File: src/rtl/mux_rr_arb.sv
// N-input registered multiplexer with per-channel valid/ready handshake.
// Selects by round-robin across valid inputs (mode=0) or by an external index (mode=1).
module mux_rr_arb #(
  parameter  int WIDTH  = 8,
  parameter  int NUM_IN = 8,
  localparam int SEL_W  = $clog2(NUM_IN)
) (
  input  logic                    clk,
  input  logic                    rst_n,
  input  logic                    mode,
  input  logic [SEL_W-1:0]        sel,
  input  logic [NUM_IN*WIDTH-1:0] in_data,
  input  logic [NUM_IN-1:0]       in_valid,
  output logic [NUM_IN-1:0]       in_ready,
  output logic [WIDTH-1:0]        out_data,
  output logic [SEL_W-1:0]        out_chan,
  output logic                    out_valid,
  input  logic                    out_ready
);

  logic [WIDTH-1:0] out_data_q, out_data_d;
  logic [SEL_W-1:0] out_chan_q, out_chan_d;
  logic             out_valid_q, out_valid_d;
  logic [SEL_W-1:0] ptr_q, ptr_d;

  logic             load_en;
  logic             gnt_vld;
  logic [SEL_W-1:0] gnt_idx;
  logic [WIDTH-1:0] gnt_data;
  int               rr_idx;

  assign load_en = !out_valid_q || out_ready;

  // Round-robin scan runs from the far end back to ptr so the last hit is the first in search order.
  always_comb begin
    gnt_vld = 1'b0;
    gnt_idx = '0;
    rr_idx  = 0;
    if (load_en) begin
      if (mode) begin
        for (int i = 0; i < NUM_IN; i++) begin
          if (sel == SEL_W'(i) && in_valid[i]) begin
            gnt_vld = 1'b1;
            gnt_idx = SEL_W'(i);
          end
        end
      end else begin
        for (int k = NUM_IN - 1; k >= 0; k--) begin
          rr_idx = int'(ptr_q) + k;
          if (rr_idx >= NUM_IN) rr_idx = rr_idx - NUM_IN;
          if (in_valid[SEL_W'(rr_idx)]) begin
            gnt_vld = 1'b1;
            gnt_idx = SEL_W'(rr_idx);
          end
        end
      end
    end
  end

  always_comb begin
    gnt_data = '0;
    for (int i = 0; i < NUM_IN; i++) begin
      if (gnt_idx == SEL_W'(i)) gnt_data = in_data[i*WIDTH +: WIDTH];
    end
  end

  assign in_ready = (rst_n && gnt_vld) ? (NUM_IN'(1) << gnt_idx) : '0;

  always_comb begin
    out_data_d  = out_data_q;
    out_chan_d  = out_chan_q;
    out_valid_d = out_valid_q;
    ptr_d       = ptr_q;
    if (gnt_vld) begin
      out_data_d  = gnt_data;
      out_chan_d  = gnt_idx;
      out_valid_d = 1'b1;
      if (!mode) begin
        ptr_d = (int'(gnt_idx) == NUM_IN - 1) ? '0 : gnt_idx + SEL_W'(1);
      end
    end else if (out_ready) begin
      out_valid_d = 1'b0;
    end
  end

  always_ff @(posedge clk or negedge rst_n) begin
    if (!rst_n) begin
      out_data_q  <= '0;
      out_chan_q  <= '0;
      out_valid_q <= 1'b0;
      ptr_q       <= '0;
    end else begin
      out_data_q  <= out_data_d;
      out_chan_q  <= out_chan_d;
      out_valid_q <= out_valid_d;
      ptr_q       <= ptr_d;
    end
  end

  assign out_data  = out_data_q;
  assign out_chan  = out_chan_q;
  assign out_valid = out_valid_q;

endmodule

File: config.mk
export PLATFORM = ihp-sg13g2
export DESIGN_NAME = mux_rr_arb
export DESIGN_NICKNAME = d
export VERILOG_FILES = /design/src/rtl/mux_rr_arb.sv
export SDC_FILE = /design/constraint.sdc
export NUM_CORES = 1
export LEC_CHECK = 0
export BUFFER_PORTS_ARGS = -buffer_cell sg13g2_buf_2
export CAP_MARGIN = 20
export CORE_MARGIN = 20
export CORE_UTILIZATION = 40
export CTS_CLUSTER_SIZE = 6
export DETAILED_ROUTE_END_ITERATION = 10
export PLACE_DENSITY = 0.75
export SLEW_MARGIN = 25
export SYNTH_ARGS = -nofsm -noshare
export SYNTH_HDL_FRONTEND = slang
export SYNTH_SLANG_ARGS = --single-unit
File: constraint.sdc
create_clock -name clk -period 2.7 [get_ports clk]
set_clock_uncertainty 0.15 [all_clocks]
set_input_delay 0.135 -clock clk [delete_from_list [all_inputs] [get_ports clk]]
set_output_delay 0.135 -clock clk [all_outputs]
set_load 0.005 [all_outputs]
Yosys cells after proc, flatten, opt, wreduce, memory -nomap -nowiden
Cells that the tools add are included.
- add/sub/neg operators: 16
- magnitude comparators: 16
- multiplexer cells: 95
- reduce and logical (&&, ||, !) cells: 15
- shift operators: 1
- bitwise operators: 1
- eq/ne operators: 15
- operators by type and width (cell ; count):
    $mux 3 ; 41
    $mux 8 ; 9
    $lt 3x5->1 const B ; 8
    $mux 1 ; 37
    $ge 4x4->1 const B ; 7
    $bmux 1 s3 ; 8
    $eq 3x3->1 const B ; 8
    $sub 3x1->3 const B ; 8
    $add 3x3->4 const B ; 4
    $eq 3x2->1 const B ; 4
    $eq 3x1->1 const B ; 3
    $logic_and 1x1->1 ; 9
    $add 3x2->4 const B ; 2
    $shl 1x3->8 const A ; 1
    $logic_not 3->1 ; 2
    $add 3x1->4 const B ; 1
    $ge 3x4->1 const B ; 1
    $add 3x1->3 const B ; 1
    $reduce_and 2->1 ; 1
    $reduce_bool 2->1 ; 1
    $logic_not 1->1 ; 1
    $logic_or 1x1->1 ; 1
    $not 1->1 ; 1
- logic and storage cells: 163
- register bits after elaboration: 15

Longest topological paths before layout
Gate-level depths: netlist (run 1).
- word-level depth: 27
- gate-level depth with buffers: 16

Worst setup path after synthesis (run 1)
Ideal clock, no wire load.
- kind: reg2reg
- start point: reg ptr_q[2]
- end point: reg out_data_q[5], in the netlist out_data[5]
- stages on the path, launching flop included: 14
- setup slack: 644 ps
- required time: 2428 ps
- period minus slack after synthesis: 2056 ps
- buffers on the path: 4
- data arrival time: 1784 ps
- library setup time: 122 ps
- cell sequence: dfrbpq_1 > buf_16 > buf_16 > mux2_2 > mux4_1 > or4_1 > o21ai_1 > a22oi_1 > o21ai_1 > buf_4 > buf_8 > mux4_1 > mux2_1 > mux2_1
- longest elaborated chain between the ends: 27
- ends and longest elaborated chain (what ; line ; source):
    start, declared ; 24 ; logic [SEL_W-1:0] ptr_q, ptr_d;
    start signal, assigned ; 96 ; ptr_q <= ptr_d;
    $add 3x3->4 ; 49 ; rr_idx = int'(ptr_q) + k;
    $ge 4x4->1 or $sub 3x1->3 (tied branches) ; 50 ; if (rr_idx >= NUM_IN) rr_idx = rr_idx - NUM_IN;
    $mux 3 ; 50 ;
    $mux 3 ; 40 ; if (mode) begin
    $mux 3 ; 39 ; if (load_en) begin
    $bmux 1 s3 ; 51 ; if (in_valid[SEL_W'(rr_idx)]) begin
    $mux 1 (implied by the code) (2 in a row) ; 51 ;
    $mux 3 (8 in a row) ; 51 ;
    $mux 3 ; 40 ;
    $mux 3 ; 39 ;
    $logic_not 3->1 ; 63 ; if (gnt_idx == SEL_W'(i)) gnt_data = in_data[i*WIDTH +: WIDTH];
    $mux 8 (8 in a row) ; 63 ;
    end signal, assigned ; 93 ; out_data_q <= out_data_d;
    end, declared ; 21 ; logic [WIDTH-1:0] out_data_q, out_data_d;
Parallel ways exist; a longest one is shown, timed or not. The select of a mux whose other input is x is not followed.
A chain may end at the register's enable or synchronous reset.

Final worst setup path (run 1)
- start point: reg ptr_q[1]
- end point: out in_ready[0]
- longest elaborated chain between the ends: 20
- ends and longest elaborated chain (what ; line ; source):
    $add 3x3->4 ; 49 ;
    $ge 4x4->1 or $sub 3x1->3 (tied branches) ; 50 ;
    $mux 3 ; 50 ;
    $mux 3 ; 40 ;
    $mux 3 ; 39 ;
    $bmux 1 s3 ; 51 ;
    $mux 1 (implied by the code) (2 in a row) ; 51 ;
    $mux 3 or $mux 1 (tied branches) (8 in a row) ; 51 ;
    $mux 3 or $mux 1 (tied branches) ; 40 ;
    $mux 3 or $mux 1 (tied branches) ; 39 ;
    $shl 1x3->8 or $logic_and 1x1->1 (tied branches) ; 67 ; assign in_ready = (rst_n && gnt_vld) ? (NUM_IN'(1) << gnt_idx) : '0;
    $mux 8 (*) ; 67 ;
    end, declared ; 14 ; output logic [NUM_IN-1:0] in_ready,
Mark *: on every way between the ends. The rest lies on a longest branch, timed or not. The select of a mux whose other input is x is not followed.

==> results of run 1 <==
## routing by layer
| layer | wire, um | up-vias |
|---|---|---|
| Metal3 | 5950 | 137 |
| Metal5 | 0 | - |
| Metal1 | - | 1529 |
| Metal4 | 612 | 0 |
| Metal2 | 6950 | 1439 |
## stage by stage
| step | utilization, % | std cells |
|---|---|---|
| floorplan | - | 347 |
| global placement | 47.9 | 456 |
| detailed placement | 47.9 | 456 |
| CTS | 48.6 | 462 |
| global route | 48.6 | 462 |
| finish | 48.6 | 462 |
## sequential cells by signal (all words and copies together), names as in the netlist
signal,cells
out_chan,3
out_data,8
out_valid,1
ptr_q,3
## cell families after synthesis
| group | Yosys count |
|---|---|
| buf+inv | 58 |
| compound gates | 85 |
| mux | 47 |
| xor+xnor | 1 |
| simple gates | 141 |
| flops | 15 |
## cell type report
cell class / instances / area [sq um] / area share [%]
flip-flops and latches: 15 / 735 / 13.1
clock inverters: 1 / 5.44 / 0.0971
clock buffers: 5 / 72.6 / 1.29
multi-input cells: 274 / 3420 / 61.0
repair buffers: 148 / 1260 / 22.5
inverters: 19 / 112 / 2.01
## cell usage in the layout, fill, tap and decap left out, drive strengths merged
cell	n
a21o	11
a21oi	19
a221oi	14
a22oi	17
and2	10
and3	2
and4	2
buf	153
dfrbpq	15
inv	20
mux2	31
mux4	16
nand2	18
nand2b	8
nand3	15
nand3b	5
nand4	6
nor2	31
nor2b	17
nor3	16
nor4	3
o21ai	24
or2	3
or3	2
or4	3
xnor2	1
## synthesized netlist by cell type, drive strengths merged
master  instances  share of area, %
mux4           16                13
and4            2              0.60
nor2b          17               3.4
a21oi          19               3.6
nand2          18               2.8
dfrbpq         15                15
a221oi         14               4.2
nor4            3              0.91
a22oi          17               3.8
or3             2              0.53
nand2b          8               1.5
or2             3              0.57
buf            39                11
nand3          15               2.8
mux2           31                12
or4             3              0.91
nor3           16               3.3
o21ai          24               4.5
and3            2              0.53
nand3b          5               1.3
and2           10               2.0
nor2           31               4.8
a21o           11               2.9
xnor2           1              0.30
nand4           6               1.4
inv            19               2.3
## power groups by stage
| stage | Clock (mW) | Combinational, mW | Sequential, mW |
|---|---|---|---|
| 2_1_floorplan | 0 | 1.28 | 0.474 |
| 3_3_place_gp | 0 | 1.48 | 0.485 |
| 3_5_place_dp | 0 | 1.51 | 0.489 |
| 4_1_cts | 0.128 | 1.52 | 0.484 |
| 5_1_grt | 0.136 | 1.65 | 0.491 |
| 6_report | 0.126 | 1.54 | 0.485 |
## worst max-delay path, delay by kind of cell, from the launching register on
family	cells	cell delay, ns
multiplexers	1	0.29
buffers and inverters	4	0.63
AND/OR/NAND/NOR	5	0.65
AO/OA/AOI/OAI	2	0.22
flip-flops	1	0.27
## timing repair
item | in CTS | in global routing
endpoints found under the setup margin | 0 | 2
resized for setup | 0 | 1
hold buffers | 0 | 0
## worst paths after layout
kind	to	startpoint	depth (start not counted)
max	in_ready[0]	ptr_q[1]	12
min	out_data[5]	rst_n	1
max reg2reg	out_data[1]	ptr_q[2]	14
min reg2reg	out_chan[2]	out_chan[2]	1
max in group asynchronous	out_data[0]	rst_n	3
min in group clk	out_data[3]	in_data[27]	3
==> out/metrics.cfg, run 1 <==
[power]
p_int_mw = 1.26
switchingPower_mw = 0.890
switching_share_pct = 41.4
leakagePower_nw = 402
ir_worst_vdd_mv = 4.21
comb_power_share_pct = 71.6
p_per_area_mw_per_mm2 = 384
finalPower_mw = 2.15
clock_power_share_pct = 5.9
p_seq_share_pct = 22.6

[sta]
slew_headroom_pct = 85.5
setup_tns_ns = 0
setup_viol = 0
fmax_mhz = 394
drv_fanout = 0
layout_min_cycle_time_ns = 2.54
fin_ws_ns = 0.165
hold_slack_ns = 0.0246
finalHoldViolations = 0
slew_viol_final = 0
rsz0062_at_grt = false
worstMarginPinSlew_ns = 0.364
fin_crit_sh_pct = 93.9

[die]
chipHeight_um = 150
start_util_pct = 41.6
dieArea_sq_mm = 0.0224
io_pins = 99
fp.dieW_um = 150
nWellTaps = 0
core-area_sq_mm = 0.0115
rows = 28

[clock_tree]
clock_path_buffers = 2
clockRootBuffer = buf_4
cts_tree = done
cts.reportedPaths.clkPinSlew_ns = 0.04
clock_latency_ns = 0.18
cts_setup_buffers = 0
numCtsBuffers = 5
clock_sinks = 15
htree_levels = 2

[routing]
vias_per_cell = 6.72
first_iter_violations = 198
final_antenna_net_count = 0
vias = 3105
drc = 0
drt_wl_total_mm = 13.5
drtPass1Iterations = 4
wire_per_inst_um = 29.3

[worst_setup_path]
startpoint_type = flip-flop
crit_path_end_kind = output port
worstSetupPathType = flip-flop to output port
crit_path_max_incr_delay_ns = 0.29
cp_data_arrival_time_ns = 2.25
critPathSlowestCell = mux4_1
cp_cell_sequence = buf_1 > buf_2 > mux4_1 > a22oi_1 > nor2_1 > nor4_1 > or3_1 > o21ai_1 > buf_1 > nor2b_2 > nor2b_1 > buf_2
r2r_setup_slack_ns = 0.20
crit_fanout = 8
required_ns = 2.41

[synth]
synth_comb_area_leader = simple AND/OR/NAND/NOR gates
synth_compound_area_share_pct = 19.1
ys_seq_area_share_pct = 15.3
synth_xor_area_share_pct = 0.302
syn_inst = 347
synthesis.area_sq_mm = 0.00480
synthDistinctLibCells = 39
synthMuxAreaShare_pct = 24.4
yosys.area_share.simple_pct = 27.4
ys_warn_count = 1
synth_nets = 426
ys_seq_elements = 15
syn_area_per_cell_sq_um = 13.8

[global_routing]
grt_pass1_wl_mm = 20.3
antenna_found_initial = 0
grt.metal3_usage_pct = 12.4
grt_overflow = 0
first_global_vias = 3053
grtUsagemetal2_pct = 19.9
grt_use_metal4_pct = 0.105
busiest_layer = Metal2
grt_usage_pct = 7.87
grt_max_degree = 9

[min_path]
hold_path_class = primary input to async pin

[cells_and_area]
design_area_sq_mm = 0.00561
num_antenna_cells = 0
nets = 542
syn_to_final_growth_pct = 16.7
nFillCells = 701
drive_gt1_share_pct = 26.4

[placed_design]
portBuffers = 98
hpwl_mm = 11.3
dp_slack_ns = 0.244
place_area_sq_mm = 0.00553
gp_congestion = 0.520

[run]
maxCapViolations = 0

[outcome]
outcome = finished, final reports clean

No activity file was read; power rests on OpenSTA's default activity.
==> run 2, diff against run 1 <==
ABC_AREA = 1   (was not set)
PLACE_DENSITY = 0.77   (was 0.75)
clock period = 3.1 ns   (was 2.7 ns; I/O delays follow)
==> run 2 against run 1 <==
  * Wire length is 14% lower
  * Cell area is 11% lower
  * Synthesized cell count is 17% higher
  * Worst hold slack better by 0.045 ns
  * Largest cell class unchanged
  * Critical path type unchanged
  * Global-route usage is 0.22 points higher
  * First-iteration DRC count is 8.1% higher
==> out/metrics.cfg, run 2 <==
[outcome]
outcome = finished, final reports clean  ; unchanged

[worst_setup_path]
critPathSlowestCell = nand3_1  ; was mux4_1
critPathMostFrequentCell = nand2_1
r2r_setup_slack_ns = 0.32  ; was 0.20 ns
crit_path_end_kind = output port  ; unchanged
worstSetupPathType = flip-flop to output port  ; unchanged
crit_path_max_incr_delay_ns = 0.30  ; was 0.29 ns
rr_startpoint = ptr_q[0]  ; was ptr_q[2]
cp_data_arrival_time_ns = 2.49  ; was 2.25 ns
cp_cell_sequence = buf_1 > buf_1 > nand2_1 > nand2_1 > nand2_1 > nand2_1 > nand2_1 > nand2_1 > nand3_1 > nand2_1 > nand2_1 > nand2_1 > nand2_1 > nand2_1 > nand2_1 > a21oi_2 > buf_1 > nand3_1 > nor2_1 > buf_2  ; was buf_1 > buf_2 > mux4_1 > a22oi_1 > nor2_1 > nor4_1 > or3_1 > o21ai_1 > buf_1 > nor2b_2 > nor2b_1 > buf_2
startpoint_type = flip-flop  ; unchanged
required_ns = 2.79  ; was 2.41 ns
crit_fanout = 7  ; was 8
rr_endpoint = out_data[5]  ; was out_data[1]
r2r_cells = 28  ; was 14

[die]
dieArea_sq_mm = 0.0199  ; was 0.0224 sq mm
chipHeight_um = 141  ; was 150 um
fp.dieW_um = 141  ; was 150 um
rows = 26  ; was 28
nWellTaps = 0  ; unchanged
start_util_pct = 41.4  ; was 41.6%
io_pins = 99  ; unchanged
core-area_sq_mm = 0.00991  ; was 0.0115 sq mm

[synth]
netlist_top_cells_count = nand2_1, nor2_1, nand3_1  ; was mux2_1, nor2_1, o21ai_1
ys_seq_area_share_pct = 17.9  ; was 15.3%
yosysTopAreaCellShare_pct = 22.5  ; was 15.3%
ys_warn_count = 1  ; unchanged
synth_nets = 485  ; was 426
yosysMostFrequentCell = nand2_1  ; was mux2_1
ys_seq_elements = 15  ; unchanged
syn_area_per_cell_sq_um = 10.1  ; was 13.8 sq um
synthDistinctLibCells = 29  ; was 39
synthesis.area_sq_mm = 0.00410  ; was 0.00480 sq mm
syn_inst = 406  ; was 347
yosys_most_used_dff = dfrbpq_1  ; unchanged
synth.largest_area_cell = nand2_1  ; was dfrbpq_1
ys_top_cells_by_area = nand2_1, dfrbpq_1, nor2_1  ; was dfrbpq_1, mux4_1, mux2_1

[cells_and_area]
drive_gt1_share_pct = 25.2  ; was 26.4%
final_common_cell = nand2_1  ; was buf_2
utilization_pct = 50.3  ; was 48.6%
final_cell_mix = nand2_1, buf_2, nor2_1, nand3_1, nor2b_1  ; was buf_2, buf_1, mux2_1, nor2_1, o21ai_1
nFillCells = 652  ; was 701
syn_to_final_growth_pct = 21.6  ; was 16.7%
nets = 596  ; was 542
multi_input_comb_area_sq_mm = 0.00295  ; was 0.00342 sq mm
area.sequential_sq_um = 735  ; unchanged
largest_reg_flops = 8  ; unchanged
num_antenna_cells = 0  ; unchanged

[placed_design]
gp_congestion = 0.629  ; was 0.520
hpwl_mm = 10.1  ; was 11.3 mm
dp_slack_ns = 0.393  ; was 0.244 ns
portBuffers = 98  ; unchanged

[global_routing]
grt_usage_pct = 8.09  ; was 7.87%
grt_max_degree = 9  ; unchanged
first_global_vias = 2850  ; was 3,053
grt_pass1_wl_mm = 18.1  ; was 20.3 mm
grt_overflow = 0  ; unchanged
antenna_found_initial = 0  ; unchanged

[routing]
first_iter_violations = 214  ; was 198
drtPass1Iterations = 4  ; unchanged
wire_per_inst_um = 22.6  ; was 29.3 um
vias_per_cell = 5.61  ; was 6.72
final_antenna_net_count = 0  ; unchanged
vias = 2895  ; was 3,105
drc = 0  ; unchanged
drt_wl_total_mm = 11.7  ; was 13.5 mm

[clock_tree]
numCtsBuffers = 5  ; unchanged
clock_path_buffers = 2  ; unchanged
cts_tree = done  ; unchanged
clockRootBuffer = buf_4  ; unchanged
clock_sinks = 15  ; unchanged
cts_resized = 0  ; unchanged
htree_levels = 2  ; unchanged
cts.reportedPaths.clkPinSlew_ns = 0.04  ; about the same
cts_hold_buffers = 0  ; unchanged
cts_setup_buffers = 0  ; unchanged
clock_latency_ns = 0.18  ; about the same

[run]
maxCapViolations = 0  ; unchanged

[sta]
drv_fanout = 0  ; unchanged
setup_tns_ns = 0  ; unchanged
fin_ws_ns = 0.307  ; was 0.165 ns
slew_viol_final = 0  ; unchanged
setup_viol = 0  ; unchanged
worstMarginPinSlew_ns = 0.325  ; was 0.364 ns
fin_crit_sh_pct = 90.1
fmax_mhz = 358
slew_headroom_pct = 87.0  ; was 85.5%
rsz0062_at_grt = false  ; unchanged
layout_min_cycle_time_ns = 2.79
finalHoldViolations = 0  ; unchanged

[power]
ir_worst_vdd_mv = 4.49  ; was 4.21 mV
leakagePower_nw = 324  ; was 402 nW
p_per_area_mw_per_mm2 = 383  ; was 384 mW/mm^2

[min_path]
hold_path_class = primary input to flip-flop  ; was primary input to async pin
min_to = out_valid
hold_depth = 3
min_from = out_ready

run 2: critical path, delay by kind of cell, from the launching register on:
kind                   cells  cell delay (ns)
flip-flops                 1             0.27
AO/OA/AOI/OAI              1             0.15
AND/OR/NAND/NOR           15             1.24
buffers and inverters      4             0.65
run 2: area by class of cell:
class	count	area share [%]
multi-input combinational	345	59.2
timing repair buffer	119	20.9
sequential	15	14.7
inverter	31	3.57
clock buffer	5	1.46
clock inverter	1	0.109
run 2: worst max path at each step:
stage,startpoint,to,cells after the start
final,ptr_q[0],in_ready[7],20
after global routing,ptr_q[0],in_ready[2],18
after CTS,ptr_q[0],in_ready[2],20
after detailed placement,ptr_q[0],out_data[5],28
after global placement,ptr_q[0],out_data[5],24
after floorplan,ptr_q[1],out_data[2],21
run 2: cells by family after synthesis:
logic type | Yosys count | synth area share [%]
AND/OR/NAND/NOR | 318 | 64.6
buffers and inverters | 46 | 10.0
AO/OA/AOI/OAI | 22 | 5.67
flip-flops | 15 | 17.9
XOR/XNOR | 5 | 1.77
run 2: metal layers:
| layer | up-vias | routed length [um] | part of all wire [%] | global-route usage (%) |
|---|---|---|---|---|
| Metal5 | - | 0 | 0 | 0 |
| Metal2 | 1274 | 6350 | 54 | 21.4 |
| Metal3 | 90 | 4840 | 41 | 12.0 |
| Metal1 | 1531 | - | - | - |
| Metal4 | 0 | 483 | 4.1 | 0.0949 |
run 2: where the power goes:
group | switching [mW] | internal [mW]
sequential | 0.0435 | 0.386
combinational | 0.881 | 0.493
clock | 0.0464 | 0.0600
total | 0.971 | 0.939
run 2: stage by stage:
stage | instance area (sq um) | power (mW) | instances | hold WS [ns]
after CTS | 4980 | 1.90 | 516 | 0.0633
final | 4980 | 1.91 | 516 | 0.0694
after global placement | 4910 | 1.76 | 510 | 0.142
after floorplan | 4100 | 1.49 | 406 | 0.102
after global routing | 4980 | 2.10 | 516 | 0.0850
after detailed placement | 4910 | 1.79 | 510 | 0.138
==> run 3, diff against run 2 <==
REMOVE_ABC_BUFFERS = 1   (was not set)
==> run 3 against run 2 <==
  * Via count increased by 3.3%
  * Total power increased by 0.24%
  * Combinational power about the same
  * Core utilization decreased by 0.073 points
  * Register-to-register slack improved by 0.03 ns
  * Die area unchanged
  * Non-clock buffer count decreased by 1
  * Clock power about the same
  * Count of clock-buffer cells in the layout unchanged
  * Critical path depth decreased by 1
  * Wire length increased by 0.56%
  * Largest power group unchanged
==> out/metrics.cfg, run 3 (synthesized netlist as in run 2, its figures left out) <==
[power]
p_per_area_mw_per_mm2 = 385  ; was 383 mW/mm^2
ir_worst_vdd_mv = 3.53  ; was 4.49 mV
finalPower_mw = 1.91  ; about the same
leakagePower_nw = 319  ; was 324 nW

[global_routing]
grt_usage_pct = 8.24  ; was 8.09%
first_global_vias = 2990  ; was 2,850
grt_max_degree = 9  ; unchanged
grt_overflow = 0  ; unchanged
grt_pass1_wl_mm = 18.7  ; was 18.1 mm
antenna_found_initial = 0  ; unchanged

[routing]
drtPass1Iterations = 4  ; unchanged
first_iter_violations = 171  ; was 214
vias_per_cell = 5.81  ; was 5.61
vias = 2991  ; was 2,895
wire_per_inst_um = 22.8  ; was 22.6 um
drc = 0  ; unchanged
final_antenna_net_count = 0  ; unchanged
drt_wl_total_mm = 11.7  ; about the same

[sta]
setup_tns_ns = 0  ; unchanged
finalHoldViolations = 0  ; unchanged
fin_crit_sh_pct = 91.8  ; was 90.1%
worstMarginPinSlew_ns = 0.300  ; was 0.325 ns
slew_headroom_pct = 88.0  ; was 87.0%
layout_min_cycle_time_ns = 2.85  ; was 2.79 ns
slew_viol_final = 0  ; unchanged
setup_viol = 0  ; unchanged
rsz0062_at_grt = false  ; unchanged
fmax_mhz = 351  ; was 358 MHz
hold_slack_ns = 0.105  ; was 0.0694 ns
drv_fanout = 0  ; unchanged

[worst_setup_path]
critPathMostFrequentCell = nand2_1  ; unchanged
critPathSlowestCell = nand3_1  ; unchanged
required_ns = 2.79  ; about the same
worstSetupPathType = flip-flop to output port  ; unchanged
cp_data_arrival_time_ns = 2.54  ; was 2.49 ns
cp_top_family = simple AND/OR/NAND/NOR gates  ; unchanged
crit_path_end_kind = output port  ; unchanged
cp_cell_sequence = buf_1 > xnor2_1 > nand2_1 > nand2_2 > nor2_2 > nor2_2 > nand2_1 > nand2_1 > nand2_1 > nand2_1 > nand2_1 > nand2_1 > nand2_2 > nor2b_1 > nor2b_2 > buf_1 > nand3_1 > nor2_1 > buf_2  ; was buf_1 > buf_1 > nand2_1 > nand2_1 > nand2_1 > nand2_1 > nand2_1 > nand2_1 > nand3_1 > nand2_1 > nand2_1 > nand2_1 > nand2_1 > nand2_1 > nand2_1 > a21oi_2 > buf_1 > nand3_1 > nor2_1 > buf_2
cp_num_buf_inv = 3  ; was 4
crit_fanout = 7  ; unchanged
crit_path_max_incr_delay_ns = 0.30  ; about the same
startpoint_type = flip-flop  ; unchanged
worst-path-stages = 19  ; was 20
r2r_cells = 20  ; was 28

[clock_tree]
cts_setup_buffers = 0  ; unchanged
cts_resized = 0  ; unchanged
cts_tree = done  ; unchanged
clock_path_buffers = 2  ; unchanged
clock_sinks = 15  ; unchanged
htree_levels = 2  ; unchanged
clock_latency_ns = 0.18  ; about the same
cts_hold_buffers = 0  ; unchanged
numCtsBuffers = 5  ; unchanged
cts.reportedPaths.clkPinSlew_ns = 0.04  ; about the same
clockRootBuffer = buf_4  ; unchanged

[cells_and_area]
final_cell_mix = nand2_1, buf_2, nor2_1, nand3_1, nor2b_1  ; unchanged
nets = 595  ; was 596
largest_reg_flops = 8  ; unchanged
final_common_cell = nand2_1  ; unchanged
nFillCells = 675  ; was 652
drive_gt1_share_pct = 25.2  ; about the same
syn_to_final_growth_pct = 21.4  ; was 21.6%
num_antenna_cells = 0  ; unchanged

[placed_design]
portBuffers = 98  ; unchanged
hpwl_mm = 10.2  ; was 10.1 mm
gp_congestion = 0.616  ; was 0.629

[die]
fp.dieW_um = 141  ; unchanged
dieArea_sq_mm = 0.0199  ; unchanged
rows = 26  ; unchanged
nWellTaps = 0  ; unchanged
chipHeight_um = 141  ; unchanged
io_pins = 99  ; unchanged
start_util_pct = 41.4  ; unchanged
core-area_sq_mm = 0.00991  ; unchanged

[min_path]
hold_depth = 3  ; unchanged
hold_path_class = primary input to flip-flop  ; unchanged

[run]
maxCapViolations = 0  ; unchanged

[outcome]
outcome = finished, final reports clean  ; unchanged

-- run 3: final timing paths --
check,slack (ns),endpoint,start
worst max-delay path,0.25,in_ready[7],ptr_q[0]
min in group asynchronous,0.24,ptr_q[2],rst_n
worst max register to register,0.35,out_data[4],ptr_q[0]
worst min-delay path,0.10,out_valid,out_ready
worst min register to register,0.16,out_data[7],out_data[7]
max in group asynchronous,2.26,out_data[1],rst_n
-- run 3: routing by layer --
metal	track usage, %	routed length, um
Metal3	12.7	5300
Metal2	21.3	6090
Metal5	0	0
Metal4	0.0712	356
-- run 3: worst reg2reg max path: stages, from the launching register on --
cell and delay, ns:
dfrbpq_1 0.26, buf_1 0.20, xnor2_1 0.28, nand2_1 0.19
nand2_2 0.08, nor2_2 0.04, nor2_2 0.09, nand2_1 0.07
nand2_1 0.04, nand2_1 0.05, nand2_1 0.04, nand2_1 0.05
nand2_1 0.05, nand2_2 0.05, nor2b_1 0.09, nor2b_2 0.11
buf_1 0.18, nand3_1 0.30, o21ai_1 0.19, nor3_2 0.07
nor2_1 0.07
-- run 3: report_power, final --
part / switching, mW / total (mW) / internal, mW
Combinational: 0.882 / 1.37 / 0.491
Sequential: 0.0490 / 0.435 / 0.386
Clock: 0.0460 / 0.106 / 0.0600
Total: 0.977 / 1.91 / 0.937
-- run 3: area by class of cell --
type,instances,area [sq um],share of cell area (%)
Inverter,31,178,3.57
Timing Repair Buffer,118,1030,20.8
Multi-Input combinational cell,345,2950,59.3
Clock inverter,1,5.44,0.109
Clock buffer,5,72.6,1.46
Sequential cell,15,735,14.8
-- run 3: stage by stage --
step                      area, sq um  setup slack [ns]  utilization [%]  cells
after global placement           4900             0.537             49.5    509
after global routing             4980           0.00398             50.2    515
after floorplan                  3860             0.917                -    391
after CTS                        4980             0.278             50.2    515
final                            4980             0.253             50.2    515
after detailed placement         4900             0.388             49.5    509
